[src/rtl/sdram_pkg.sv]
// Shared SDRAM definitions: bus widths, command encodings {cs_n,ras_n,cas_n,we_n}
// and the arbiter state type.
package sdram_pkg;

  localparam int unsigned ADDR_W = 13;
  localparam int unsigned BA_W   = 2;
  localparam int unsigned DQ_W   = 16;

  localparam logic [3:0] CMD_MRS       = 4'b0000;
  localparam logic [3:0] CMD_REFRESH   = 4'b0001;
  localparam logic [3:0] CMD_PRECHARGE = 4'b0010;
  localparam logic [3:0] CMD_ACTIVE    = 4'b0011;
  localparam logic [3:0] CMD_WRITE     = 4'b0100;
  localparam logic [3:0] CMD_READ      = 4'b0101;
  localparam logic [3:0] CMD_BSTOP     = 4'b0110;
  localparam logic [3:0] CMD_NOP       = 4'b0111;

  typedef enum logic [2:0] {
    ST_INIT    = 3'd0,
    ST_IDLE    = 3'd1,
    ST_REFRESH = 3'd2,
    ST_WRITE   = 3'd3,
    ST_READ    = 3'd4
  } arb_state_t;

endpackage

[src/rtl/sdram_arbit.sv]
// SDRAM command bus arbiter: init owns the bus until done, then refresh (fixed
// priority) and write/read (round-robin) are granted one at a time.
module sdram_arbit
  import sdram_pkg::*;
#(
  parameter int unsigned ADDR_W = sdram_pkg::ADDR_W,
  parameter int unsigned BA_W   = sdram_pkg::BA_W,
  parameter int unsigned DQ_W   = sdram_pkg::DQ_W
) (
  input  logic              sysclk_100M,
  input  logic              rst_n,
  input  logic              init_end,
  input  logic [3:0]        init_cmd,
  input  logic [BA_W-1:0]   init_ba,
  input  logic [ADDR_W-1:0] init_addr,
  input  logic              refresh_req,
  output logic              refresh_ack,
  input  logic              refresh_end,
  input  logic [3:0]        refresh_cmd,
  input  logic              write_req,
  output logic              write_ack,
  input  logic              write_end,
  input  logic [3:0]        write_cmd,
  input  logic [BA_W-1:0]   write_ba,
  input  logic [ADDR_W-1:0] write_addr,
  input  logic [DQ_W-1:0]   write_dq,
  input  logic              write_dq_oe,
  input  logic              read_req,
  output logic              read_ack,
  input  logic              read_end,
  input  logic [3:0]        read_cmd,
  input  logic [BA_W-1:0]   read_ba,
  input  logic [ADDR_W-1:0] read_addr,
  output logic [3:0]        sdram_cmd,
  output logic [BA_W-1:0]   sdram_ba,
  output logic [ADDR_W-1:0] sdram_addr,
  output logic [DQ_W-1:0]   sdram_dq_out,
  output logic              sdram_dq_oe
);

  arb_state_t r_state;
  arb_state_t w_next_state;
  logic       r_last_wr;
  logic       r_refresh_ack;
  logic       r_write_ack;
  logic       r_read_ack;

  always_comb begin
    w_next_state = r_state;
    unique case (r_state)
      ST_INIT:    if (init_end) w_next_state = ST_IDLE;
      ST_IDLE: begin
        if (refresh_req)              w_next_state = ST_REFRESH;
        else if (write_req && read_req) w_next_state = r_last_wr ? ST_READ : ST_WRITE;
        else if (write_req)           w_next_state = ST_WRITE;
        else if (read_req)            w_next_state = ST_READ;
      end
      ST_REFRESH: if (refresh_end) w_next_state = ST_IDLE;
      ST_WRITE:   if (write_end)   w_next_state = ST_IDLE;
      ST_READ:    if (read_end)    w_next_state = ST_IDLE;
      default:    w_next_state = ST_INIT;
    endcase
  end

  // Acks are registered on the grant edge so they mark the first cycle of the grant.
  always_ff @(posedge sysclk_100M or negedge rst_n) begin
    if (!rst_n) begin
      r_state       <= ST_INIT;
      r_last_wr     <= 1'b0;
      r_refresh_ack <= 1'b0;
      r_write_ack   <= 1'b0;
      r_read_ack    <= 1'b0;
    end else begin
      r_state       <= w_next_state;
      r_refresh_ack <= (r_state == ST_IDLE) && (w_next_state == ST_REFRESH);
      r_write_ack   <= (r_state == ST_IDLE) && (w_next_state == ST_WRITE);
      r_read_ack    <= (r_state == ST_IDLE) && (w_next_state == ST_READ);
      if (r_state == ST_WRITE && write_end)    r_last_wr <= 1'b1;
      else if (r_state == ST_READ && read_end) r_last_wr <= 1'b0;
    end
  end

  assign refresh_ack = r_refresh_ack;
  assign write_ack   = r_write_ack;
  assign read_ack    = r_read_ack;

  always_comb begin
    sdram_cmd    = CMD_NOP;
    sdram_ba     = '0;
    sdram_addr   = '0;
    sdram_dq_out = '0;
    sdram_dq_oe  = 1'b0;
    unique case (r_state)
      ST_INIT: begin
        sdram_cmd  = init_cmd;
        sdram_ba   = init_ba;
        sdram_addr = init_addr;
      end
      ST_REFRESH: sdram_cmd = refresh_cmd;
      ST_WRITE: begin
        sdram_cmd    = write_cmd;
        sdram_ba     = write_ba;
        sdram_addr   = write_addr;
        sdram_dq_out = write_dq;
        sdram_dq_oe  = write_dq_oe;
      end
      ST_READ: begin
        sdram_cmd  = read_cmd;
        sdram_ba   = read_ba;
        sdram_addr = read_addr;
      end
      default: ;
    endcase
  end

endmodule

[config.mk]
export PLATFORM = asap7
export DESIGN_NAME = sdram_arbit
export DESIGN_NICKNAME = d
export VERILOG_FILES = /design/src/rtl/sdram_pkg.sv /design/src/rtl/sdram_arbit.sv
export SDC_FILE = /design/constraint.sdc
export NUM_CORES = 1
export LEC_CHECK = 0
export ABC_AREA = 1
export BUFFER_PORTS_ARGS = -buffer_cell BUFx2_ASAP7_75t_R
export CAP_MARGIN = 20
export CORE_MARGIN = 0.5
export CORE_UTILIZATION = 38
export CORNER = BC
export DETAILED_ROUTE_END_ITERATION = 8
export PLACE_DENSITY = 0.8
export SETUP_SLACK_MARGIN = 5.0
export SLEW_MARGIN = 5
export SYNTH_ARGS = -nofsm -noshare
export SYNTH_HDL_FRONTEND = slang
export SYNTH_SLANG_ARGS = --single-unit
[constraint.sdc]
# times in ps, capacitances in fF
create_clock -name sysclk_100M -period 242 [get_ports sysclk_100M]
set_input_delay 48.4 -clock sysclk_100M [delete_from_list [all_inputs] [get_ports sysclk_100M]]
set_output_delay 48.4 -clock sysclk_100M [all_outputs]
set_load 2 [all_outputs]
=== Word level (Yosys, flattened, before mapping) ===
Cells that the tools add are included.

* Flip-flop bits (word level): 7
* Bits of input ports: 87

* Eq/ne operators: 7
* Multiplexer cells: 17
* Reductions and logical operators: 8

{| class="wikitable"
|+ Operator list
! operator !! number
|-
| one-hot mux 13 bit (3 select lines) || 1
|-
| 2-to-1 mux 3 bit || 9
|-
| 2-to-1 mux 16 bit || 1
|-
| one-hot mux 4 bit (4 select lines) || 1
|-
| one-hot mux 3 bit (5 select lines) || 1
|-
| equality test 3 x 2 -> 1 bit, second input constant || 4
|-
| equality test 3 bit, second input constant || 2
|-
| logical AND 1 bit || 6
|-
| one-hot mux 2 bit (3 select lines) || 1
|-
| equality test 3 x 1 -> 1 bit, second input constant || 1
|-
| zero test 3 bit || 1
|-
| 2-to-1 mux 1 bit || 3
|-
| nonzero test 2 bit || 1
|}

=== Depth between registers and ports, before layout ===
Gate-level depths: netlist (run 1).

* Word-level depth: 7
* Mapped depth: 6
* Gate-level depth less buffers: 6

=== Least setup slack after synthesis (run 1) ===
No wires, ideal clock.

* Path kind: flip-flop to output port
* From: reg r_state[0]
* To: out sdram_addr[3]
* Arrival time: 156.1 ps
* Setup slack: 37.5 ps
* Cell stages (with the launch flop): 6
* Buffers on the path: 1
* Cells stage by stage: DFFASRHQNx1 > NAND2x2 > NOR2x2 > BUFx6f > AOI22x1 > OAI21x1

* Word-level cells in the longest chain between the ends: 2
* Elaborated cells on any way between the ends: 4

{| class="wikitable"
|+ RTL lines
! element !! RTL line !! source
|-
| from (decl) || sdram_arbit.sv:41 || <nowiki>arb_state_t r_state;</nowiki>
|-
| from (signal assigned) || sdram_arbit.sv:74 || <nowiki>r_state <= w_next_state;</nowiki>
|-
| equality test 3 bit, or another cell as far along || sdram_arbit.sv:93 || <nowiki>unique case (r_state)</nowiki>
|-
| one-hot mux 13 bit (3 select lines) (*) || sdram_arbit.sv:93 ||
|-
| to (decl) || sdram_arbit.sv:36 || <nowiki>output logic [ADDR_W-1:0] sdram_addr,</nowiki>
|}

Mark *: on every way between the ends. The rest lies on a longest branch, timed or not.

=== Worst setup path in the final report (run 1) ===
* From: reg r_state[1]
* To: out sdram_addr[3]

Same word-level chain as after synthesis.

==> flow_metrics.env, run 1 <==
export IMPL_status="finished, final reports clean"
export IMPL_viasPerCell=5.45
export IMPL_wl_um=419
export IMPL_antenna_cells=0
export IMPL_port_buffer_count=125
export IMPL_cts_tree="built"
export IMPL_startpoint_type="flop"
export IMPL_worstPathRequired_ps=194
export IMPL_maxSlewHeadroom_pct=86.8
export IMPL_cp_num_buf_inv=2
export IMPL_grt_usage_pct=9.65
export IMPL_finalSetupTns_ps=0
export IMPL_reg2reg_depth=7
export IMPL_timing_rr_end="write_ack$_DFF_PN0_"
export IMPL_grt_pass1_vias=1891
export IMPL_grt_max_degree=18
export IMPL_worstPathArrival_ps=185
export IMPL_clock_latency_ps=27
export IMPL_syn_area_per_cell_um2=0.109
export IMPL_drive_above_1_share_pct=54.5
export IMPL_io_pins=126
export IMPL_vias=1819
export IMPL_crit_chain="NAND2x2 -> NOR2x2 -> BUFx4f -> AOI22x1 -> OAI21x1 -> BUFx2"
export IMPL_ctsHoldBuffers=0
export IMPL_r2r_start="r_state[0]$_DFF_PN0_"
export IMPL_max_slew_worst_pin_slew_ps=42.4
export IMPL_hold_path_class="input pin to async pin"
export IMPL_yosysTopAreaCellShare_pct=19.5
export IMPL_timing_setup_critical_path_class="flop to primary output"
export IMPL_die_width_um=7.43
export IMPL_hold_violations=0
export IMPL_cts_htree_levels=1
export IMPL_drt_initial_drc_count=5
export IMPL_slowest_stage="DFFASRHQNx1"
export IMPL_ys_ff_latch=7
export IMPL_clock_skew_ps=1.23
export IMPL_powerDensity_nw_per_um2=27100
export IMPL_cts_sinks=7
export IMPL_fin_ws_ps=9.08
export IMPL_crit_path_end_kind="primary output"
export IMPL_drcViolationCount=0
export IMPL_slowest_delay_ps=56
export IMPL_cts_buffer_depth=2
export IMPL_synth_top_area_cell="AOI22x1"
export IMPL_fmax_mhz=4290
export IMPL_cpLargestDelayFamily="flip-flops"
export IMPL_wire_per_inst_um=1.25
export IMPL_path_clk_slew_ps=10
export IMPL_cts_root_buffer="BUFx2"
export IMPL_power_mw=0.754
export IMPL_place_hpwl_um=374
export IMPL_path_max_fanout=5
export IMPL_die_area_um2=55.2
export IMPL_nFillCells=234
export IMPL_core_area_um2=39.6
export IMPL_r2r_slack_ps=64
export IMPL_syn_to_final_growth_pct=77.2
export IMPL_power_leakage_nw=16.3
export IMPL_setup_viol=0
export IMPL_vdd_drop_max_uv=7430
export IMPL_numCtsBuffers=3
export IMPL_ys_warn_count=1
export IMPL_slew_violations=0
export IMPL_min_period_ps=233
export IMPL_start_util_pct=39.7
export IMPL_syn_cell_area_um2=15.7
export IMPL_synth_area_leaders="AOI22x1 (19%), DFFASRHQNx1 (17%), OAI21x1 (13%)"
export IMPL_synth_seq_area_share_pct=16.9
export IMPL_synth_distinct_cells=23
export IMPL_rows=23
export IMPL_maxCapViolCount=0
export IMPL_dp_slack_ps=25.3
export IMPL_finalCritPeriodShare_pct=96.2
export IMPL_syn_instance_count=144
export IMPL_rsz0062_at_grt="yes"
export IMPL_grt_pass1_wl_um=715
export IMPL_fin_nets=376
export IMPL_first_pass_iters=2
export IMPL_die_h_um=7.43
export IMPL_gp_congestion=0.569
export IMPL_antenna_left=0
export IMPL_grt_ovfl_total=0
through the flow:
stage | hold WS (ps) | cell area, um2 | utilization (%) | cells
floorplan | 31.5 | 16.0 | - | 150
global placement | 48.2 | 26.5 | 67.0 | 322
CTS | 16.5 | 27.0 | 68.3 | 328
global route | 15.8 | 27.8 | 70.3 | 334
finish | 16.6 | 27.8 | 70.3 | 334
detailed placement | 49.0 | 26.5 | 67.0 | 322
worst max-delay path by stage:
stage | from | to | cells past startpoint
5_1_grt | r_state[1]$_DFF_PN0_ | sdram_addr[3] | 6
2_1_floorplan | r_state[0]$_DFF_PN0_ | sdram_addr[3] | 5
3_3_place_gp | r_state[1]$_DFF_PN0_ | sdram_addr[1] | 6
6_report | r_state[1]$_DFF_PN0_ | sdram_addr[3] | 6
4_1_cts | r_state[1]$_DFF_PN0_ | sdram_addr[9] | 6
3_5_place_dp | r_state[1]$_DFF_PN0_ | sdram_addr[1] | 6
registers in the layout (all words and copies together), names as in the netlist:
| signal | count |
|---|---|
| write_ack | 1 |
| refresh_ack | 1 |
| r_last_wr | 1 |
| r_state | 3 |
| read_ack | 1 |
power by group:
group / internal [mW] / switching [mW] / total, mW
logic: 0.298 / 0.345 / 0.643
clock network: 0.0217 / 0.0152 / 0.0370
registers: 0.0587 / 0.0154 / 0.0741
total: 0.378 / 0.376 / 0.754
cell usage in the layout, fill, tap and decap left out:
| cell type | netlist | final |
|---|---|---|
| BUFx2 | 2 | 125 |
| INVx1 | 28 | 28 |
| AOI22x1 | 21 | 21 |
| AND3x1 | 19 | 19 |
| OAI21x1 | 17 | 17 |
| NAND2x1 | 15 | 15 |
| BUFx3 | 3 | 14 |
| NOR2x1 | 10 | 9 |
| DFFASRHQNx1 | 7 | 7 |
| TIEHIx1 | 1 | 7 |
| INVx2 | 3 | 3 |
| NOR2x2 | 2 | 3 |
| BUFx6f | 1 | 3 |
| NAND2x2 | 2 | 2 |
| OA21x2 | 2 | 2 |
| NAND3x1 | 2 | 2 |
| NOR3x1 | 2 | 2 |
| AOI21x1 | 2 | 2 |
| BUFx4f | 1 | 2 |
| INVx5 | 0 | 1 |
| OR2x2 | 1 | 1 |
| AO21x1 | 1 | 1 |
| AO22x1 | 1 | 1 |
| INVx4 | 0 | 1 |
Yosys cell counts:
cell type / number
NOR2x2: 2
NAND2x1: 15
INVx1: 28
BUFx6f: 1
TIEHIx1: 1
OAI21x1: 17
BUFx2: 2
AO22x1: 1
NOR2x1: 10
BUFx3: 3
INVx3: 1
DFFASRHQNx1: 7
INVx2: 3
OR2x2: 1
AND3x1: 19
NAND2x2: 2
AOI21x1: 2
AOI22x1: 21
NOR3x1: 2
NAND3x1: 2
BUFx4f: 1
OA21x2: 2
AO21x1: 1
what timing repair did:
item | CTS | global route
resized for setup | 3 | 13
pin swaps | 1 | 7
gates cloned | 0 | 1
endpoints found under the setup margin | 19 | 19
setup buffers | 2 | 5
routing by layer:
metal,vias to the layer above,GRT usage [%],routed length [um]
M1,761,-,-
M2,841,19.4,139
M3,181,17.0,165
M4,36,7.60,88
M5,0,3.73,25
M6,0,0,0
M7,-,0,0
cell type report:
| class | instances | area, um2 | area share [%] |
|---|---|---|---|
| clock buffers | 4 | 0.292 | 1.05 |
| inverters | 32 | 1.50 | 5.40 |
| multi-input cells | 97 | 10.9 | 39.3 |
| flip-flops and latches | 7 | 2.65 | 9.54 |
| well taps | 46 | 1.34 | 4.82 |
| tie cells | 7 | 0.306 | 1.10 |
| repair buffers | 140 | 10.7 | 38.5 |
| repair inverters | 1 | 0.0875 | 0.314 |
logic make-up (layout without fill, tap and decap cells):
family | Yosys count | after routing | share of synthesized area (%)
AOI/OAI and AO/OA | 44 | 44 | 36.3
DFF | 7 | 7 | 16.9
other | 1 | 7 | 0.279
and+or+nand+nor | 53 | 53 | 32.9
buffers and inverters | 39 | 177 | 13.6
No activity file was read; power rests on OpenSTA's default activity.
==> run 2, diff against run 1 <==
Settings changed: CORE_MARGIN 0.5 to default.
==> flow_metrics.env, run 2 (synthesized netlist as in run 1, its figures left out) <==
export IMPL_dp_slack_ps=27.8
export IMPL_dr_wl_m4_um=135
export IMPL_startpoint_type="flop"
export IMPL_use_m2_pct=14.2
export IMPL_power_leakage_nw=16.2
export IMPL_maxCapViolCount=0
export IMPL_setup_viol=0
export IMPL_drcViolationCount=0
export IMPL_path_clk_slew_ps=10
export IMPL_rsz0062_at_grt="yes"
export IMPL_grt_ovfl_total=0
export IMPL_antenna_left=0
export IMPL_grt_use_m4_pct=10.4
export IMPL_clock_latency_ps=27
export IMPL_cts_tree="built"
export IMPL_drt_initial_drc_count=9
export IMPL_first_pass_iters=2
export IMPL_cts_htree_levels=1
export IMPL_timing_setup_critical_path_class="flop to primary output"
export IMPL_start_util_pct=39.7
export IMPL_syn_to_final_growth_pct=76.2
export IMPL_fin_nets=373
export IMPL_grt_pass1_vias=1865
export IMPL_min_period_ps=233
export IMPL_timing_rr_end="write_ack$_DFF_PN0_"
export IMPL_powerDensity_nw_per_um2=27000
export IMPL_ctsHoldBuffers=0
export IMPL_port_buffer_count=125
export IMPL_max_slew_worst_pin_slew_ps=41.1
export IMPL_largest_reg_flops=3
export IMPL_crit_start="r_state[1]$_DFF_PN0_"
export IMPL_hold_path_class="input pin to async pin"
export IMPL_layout_common_cells="BUFx2 (129), INVx1 (28), AOI22x1 (21), AND3x1 (19), OAI21x1 (17)"
export IMPL_grt_usage_pct=8.57
export IMPL_io_pins=126
export IMPL_antenna_cells=0
export IMPL_gp_congestion=0.547
export IMPL_worstPathRequired_ps=194
export IMPL_maxSlewHeadroom_pct=87.2
export IMPL_finalCritPeriodShare_pct=96.5
export IMPL_viasPerCell=5.47
export IMPL_status="finished, final reports clean"
export IMPL_core_area_um2=39.6
export IMPL_vias=1810
export IMPL_regMostFlops="r_state"
export IMPL_grt_pass1_wl_um=783
export IMPL_hold_violations=0
export IMPL_numCtsBuffers=3
export IMPL_r2r_slack_ps=65
export IMPL_fin_ws_ps=8.57
export IMPL_multi_input_comb_area_um2=10.9
export IMPL_grt_util_m3_pct=14.9
export IMPL_grt_max_degree=18
export IMPL_wire_per_inst_um=1.47
export IMPL_die_h_um=8.43
export IMPL_drive_above_1_share_pct=54.0
export IMPL_wl_um=488
export IMPL_clock_skew_ps=1.20
export IMPL_die_width_um=8.43
export IMPL_finalSetupTns_ps=0
export IMPL_final_common_cell="BUFx2"
export IMPL_cts_sinks=7
export IMPL_place_hpwl_um=435
export IMPL_slew_violations=0
export IMPL_cts_root_buffer="BUFx2"
export IMPL_wl_m2_um=136
export IMPL_rows=23
export IMPL_path_max_fanout=4
export IMPL_nFillCells=245
export IMPL_reg2reg_depth=7
export IMPL_crit_path_end_kind="primary output"
export IMPL_r2r_start="r_state[0]$_DFF_PN0_"
export IMPL_dr_wl_m3_um=181
export IMPL_vdd_drop_max_uv=8600
export IMPL_busiest_layer="M3"
export IMPL_fmax_mhz=4280
export IMPL_worstPathArrival_ps=185
export IMPL_die_area_um2=71.0
export IMPL_cts_buffer_depth=2
export IMPL_regArea_um2=2.65
[run 2: final cells by class]
cell class | count | area share, %
clock buffers | 4 | 1.05
inverters | 32 | 5.43
multi-input cells | 97 | 39.5
flip-flops and latches | 7 | 9.59
well taps | 46 | 4.85
tie cells | 7 | 1.11
repair buffers | 138 | 38.5
[run 2: per-stage QoR]
step / hold slack [ps] / power (mW) / cell area [um2] / util [%] / std cells
finish: 16.9 / 0.747 / 27.7 / 69.9 / 331
global route: 16.8 / 0.779 / 27.7 / 69.9 / 331
CTS: 16.7 / 0.712 / 27.0 / 68.2 / 328
detailed placement: 47.8 / 0.660 / 26.3 / 66.5 / 320
global placement: 48.2 / 0.657 / 26.3 / 66.5 / 320
floorplan: 31.5 / 0.494 / 16.0 / - / 150
[run 2: worst max path at each step]
| stage | endpoint | slack, ps |
|---|---|---|
| global placement | sdram_addr[6] | 30 |
| CTS | sdram_addr[8] | 6 |
| finish | sdram_cmd[0] | 9 |
| detailed placement | sdram_addr[8] | 28 |
| global route | sdram_ba[0] | 3 |
| floorplan | sdram_addr[3] | 38 |
[run 2: what timing repair did]
action | in CTS | in global routing
gates resized for setup | 1 | 9
pin swaps | 1 | 2
setup buffers | 4 | 3
gates cloned | 0 | 0
endpoints found under the setup margin | 19 | 35
[run 2: layer usage]
metal | vias to the layer above | part of all wire (%)
M1 | 755 | -
M2 | 841 | 28
M3 | 177 | 37
M4 | 37 | 28
M5 | 0 | 7.0
M6 | 0 | 0
M7 | - | 0
[run 2: where the power goes]
group | switching, mW | internal (mW)
combinational | 0.345 | 0.292
sequential | 0.0144 | 0.0587
clock | 0.0152 | 0.0217
[run 2: critical path: stages, from the launching register on]
cell and delay, ps:
DFFASRHQNx1 53, NAND2x2 24, NOR2x2 15, BUFx6f 16, NAND2x1 7, AND3x1 19, NAND2x1 7, BUFx2 16
==> run 3, diff against run 2 <==
Settings changed: BUFFER_PORTS_ARGS -buffer_cell BUFx2_ASAP7_75t_R to default, CORE_UTILIZATION 38 to 63, DONT_BUFFER_PORTS from default to 1, PLACE_DENSITY 0.8 to 0.79.
==> flow_metrics.env, run 3 (synthesized netlist as in run 1, its figures left out) <==
export IMPL_status="finished, final reports clean"
export IMPL_grt_ovfl_total=0
export IMPL_cpLargestDelayFamily="flip-flops"
export IMPL_first_pass_iters=2
export IMPL_cts_buffer_depth=2
export IMPL_cp_num_buf_inv=1
export IMPL_timing_setup_critical_path_class="flop to primary output"
export IMPL_placedInstanceArea_um2=16.6
export IMPL_p_comb_share_pct=80.6
export IMPL_cts_tree="built"
export IMPL_wl_um=405
export IMPL_place_hpwl_um=358
export IMPL_drive_above_1_share_pct=14.8
export IMPL_path_clk_slew_ps=12
export IMPL_die_area_um2=48.9
export IMPL_max_slew_worst_pin_slew_ps=52.3
export IMPL_startpoint_type="flop"
export IMPL_finalCritPeriodShare_pct=95.5
export IMPL_grt_usage_pct=9.96
export IMPL_switchingPower_mw=0.332
export IMPL_drt_initial_drc_count=11
export IMPL_cts_sinks=7
export IMPL_antenna_left=0
export IMPL_final_common_cell="INVx1"
export IMPL_design_area_um2=17.5
export IMPL_die_h_um=6.99
export IMPL_whs_ps=1.34
export IMPL_largest_reg_flops=3
export IMPL_power_leakage_nw=9.41
export IMPL_vdd_drop_max_uv=11700
export IMPL_fin_nets=243
export IMPL_layout_common_cells="INVx1 (28), AOI22x1 (21), AND3x1 (19), OAI21x1 (17), NAND2x1 (15)"
export IMPL_port_buffer_count=0
export IMPL_grt_pass1_vias=1467
export IMPL_gp_congestion=0.539
export IMPL_worstPathRequired_ps=194
export IMPL_start_util_pct=65.8
export IMPL_numCtsBuffers=3
export IMPL_cts_root_buffer="BUFx2"
export IMPL_clock_skew_ps=1.35
export IMPL_syn_to_final_growth_pct=11.6
export IMPL_path_max_fanout=15
export IMPL_finalSetupTns_ps=0
export IMPL_grt_pass1_wl_um=636
export IMPL_fmax_mhz=4330
export IMPL_wire_per_inst_um=2.12
export IMPL_rows=18
export IMPL_hold_violations=0
export IMPL_swShare_pct=56.6
export IMPL_regMostFlops="r_state"
export IMPL_powerDensity_nw_per_um2=33500
export IMPL_crit_chain="NAND2x2 -> NOR2x2 -> INVx3 -> OAI21x1"
export IMPL_vias=1335
export IMPL_grt_max_degree=22
export IMPL_fin_ws_ps=10.9
export IMPL_ctsHoldBuffers=0
export IMPL_hold_path_class="input pin to async pin"
export IMPL_maxCapViolCount=0
export IMPL_pwr_share_clk_pct=6.6
export IMPL_die_width_um=6.99
export IMPL_internal_power_mw=0.255
export IMPL_drcViolationCount=0
export IMPL_setup_viol=0
export IMPL_rsz0062_at_grt="no"
export IMPL_viasPerCell=6.99
export IMPL_clock_latency_ps=28
export IMPL_dp_slack_ps=25.6
export IMPL_slowest_delay_ps=61
export IMPL_cts_htree_levels=1
export IMPL_p_seq_share_pct=12.8
export IMPL_slew_violations=0
export IMPL_crit_path_end_kind="primary output"
export IMPL_io_pins=126
export IMPL_nFillCells=120
export IMPL_core_area_um2=23.9
export IMPL_min_period_ps=231
export IMPL_slowest_stage="DFFASRHQNx1"
export IMPL_antenna_cells=0
export IMPL_worstPathArrival_ps=183
export IMPL_maxSlewHeadroom_pct=83.7
run 3: worst register-to-register path, delay by kind of cell, from the launching register on:
kind / cells / stage delay, ps
compound gates: 1 / 10
buf+inv: 3 / 54
flops: 1 / 50
simple gates: 3 / 64
run 3: metal layers:
layer  track usage (%)  routed length [um]  vias up
M2                15.3                 100      617
M3                16.4                 160      164
M5                8.44                  57        0
M4                10.3                  87       59
M6                   0                   0        0
M1                   -                   -      495
M7                   0                   0        -
run 3: area by class of cell:
class                      instances  area [um2]  share of cell area [%]
tie                                7       0.306                    1.75
timing repair buffer               8       0.875                    4.99
clock buffer                       4       0.292                    1.66
inverter                          32        1.49                    8.49
sequential                         7        2.65                    15.1
tap                               36        1.05                    5.99
multi-input combinational         97        10.9                    62.0
run 3: what timing repair did:
| action | 4_1_cts | 5_1_grt |
|---|---|---|
| pin swaps | 1 | 1 |
| setup endpoints to repair | 19 | 17 |
| setup buffers | 3 | 2 |
| gates resized for setup | 2 | 2 |
run 3: metrics by stage:
step                      utilization (%)  cells  total power, mW
after CTS                            72.5    189            0.575
final                                73.4    191            0.587
after global routing                 73.4    191            0.608
after detailed placement             69.5    182            0.510
after floorplan                         -    150            0.494
after global placement               69.5    182            0.503
run 3: power groups by stage:
stage               Clock (mW)  Sequential, mW  Combinational [mW]
detailed placement           0          0.0762               0.433
floorplan                    0          0.0791               0.414
finish                  0.0387          0.0750               0.473
CTS                     0.0384          0.0754               0.462
global route            0.0403          0.0763               0.491
global placement             0          0.0760               0.427
run 3: path summary, 6_finish.rpt:
kind,cells after the start,end,slack [ps],startpoint
min,0,r_state[0]$_DFF_PN0_,1,rst_n
min in group sysclk_100M,1,r_last_wr$_DFFE_PN0P_,24,write_end
max reg2reg,7,write_ack$_DFF_PN0_,52,r_state[0]$_DFF_PN0_
max,4,sdram_addr[3],11,r_state[2]$_DFF_PN0_
max in group asynchronous,0,r_last_wr$_DFFE_PN0P_,229,rst_n
min reg2reg,2,r_last_wr$_DFFE_PN0P_,49,r_last_wr$_DFFE_PN0P_
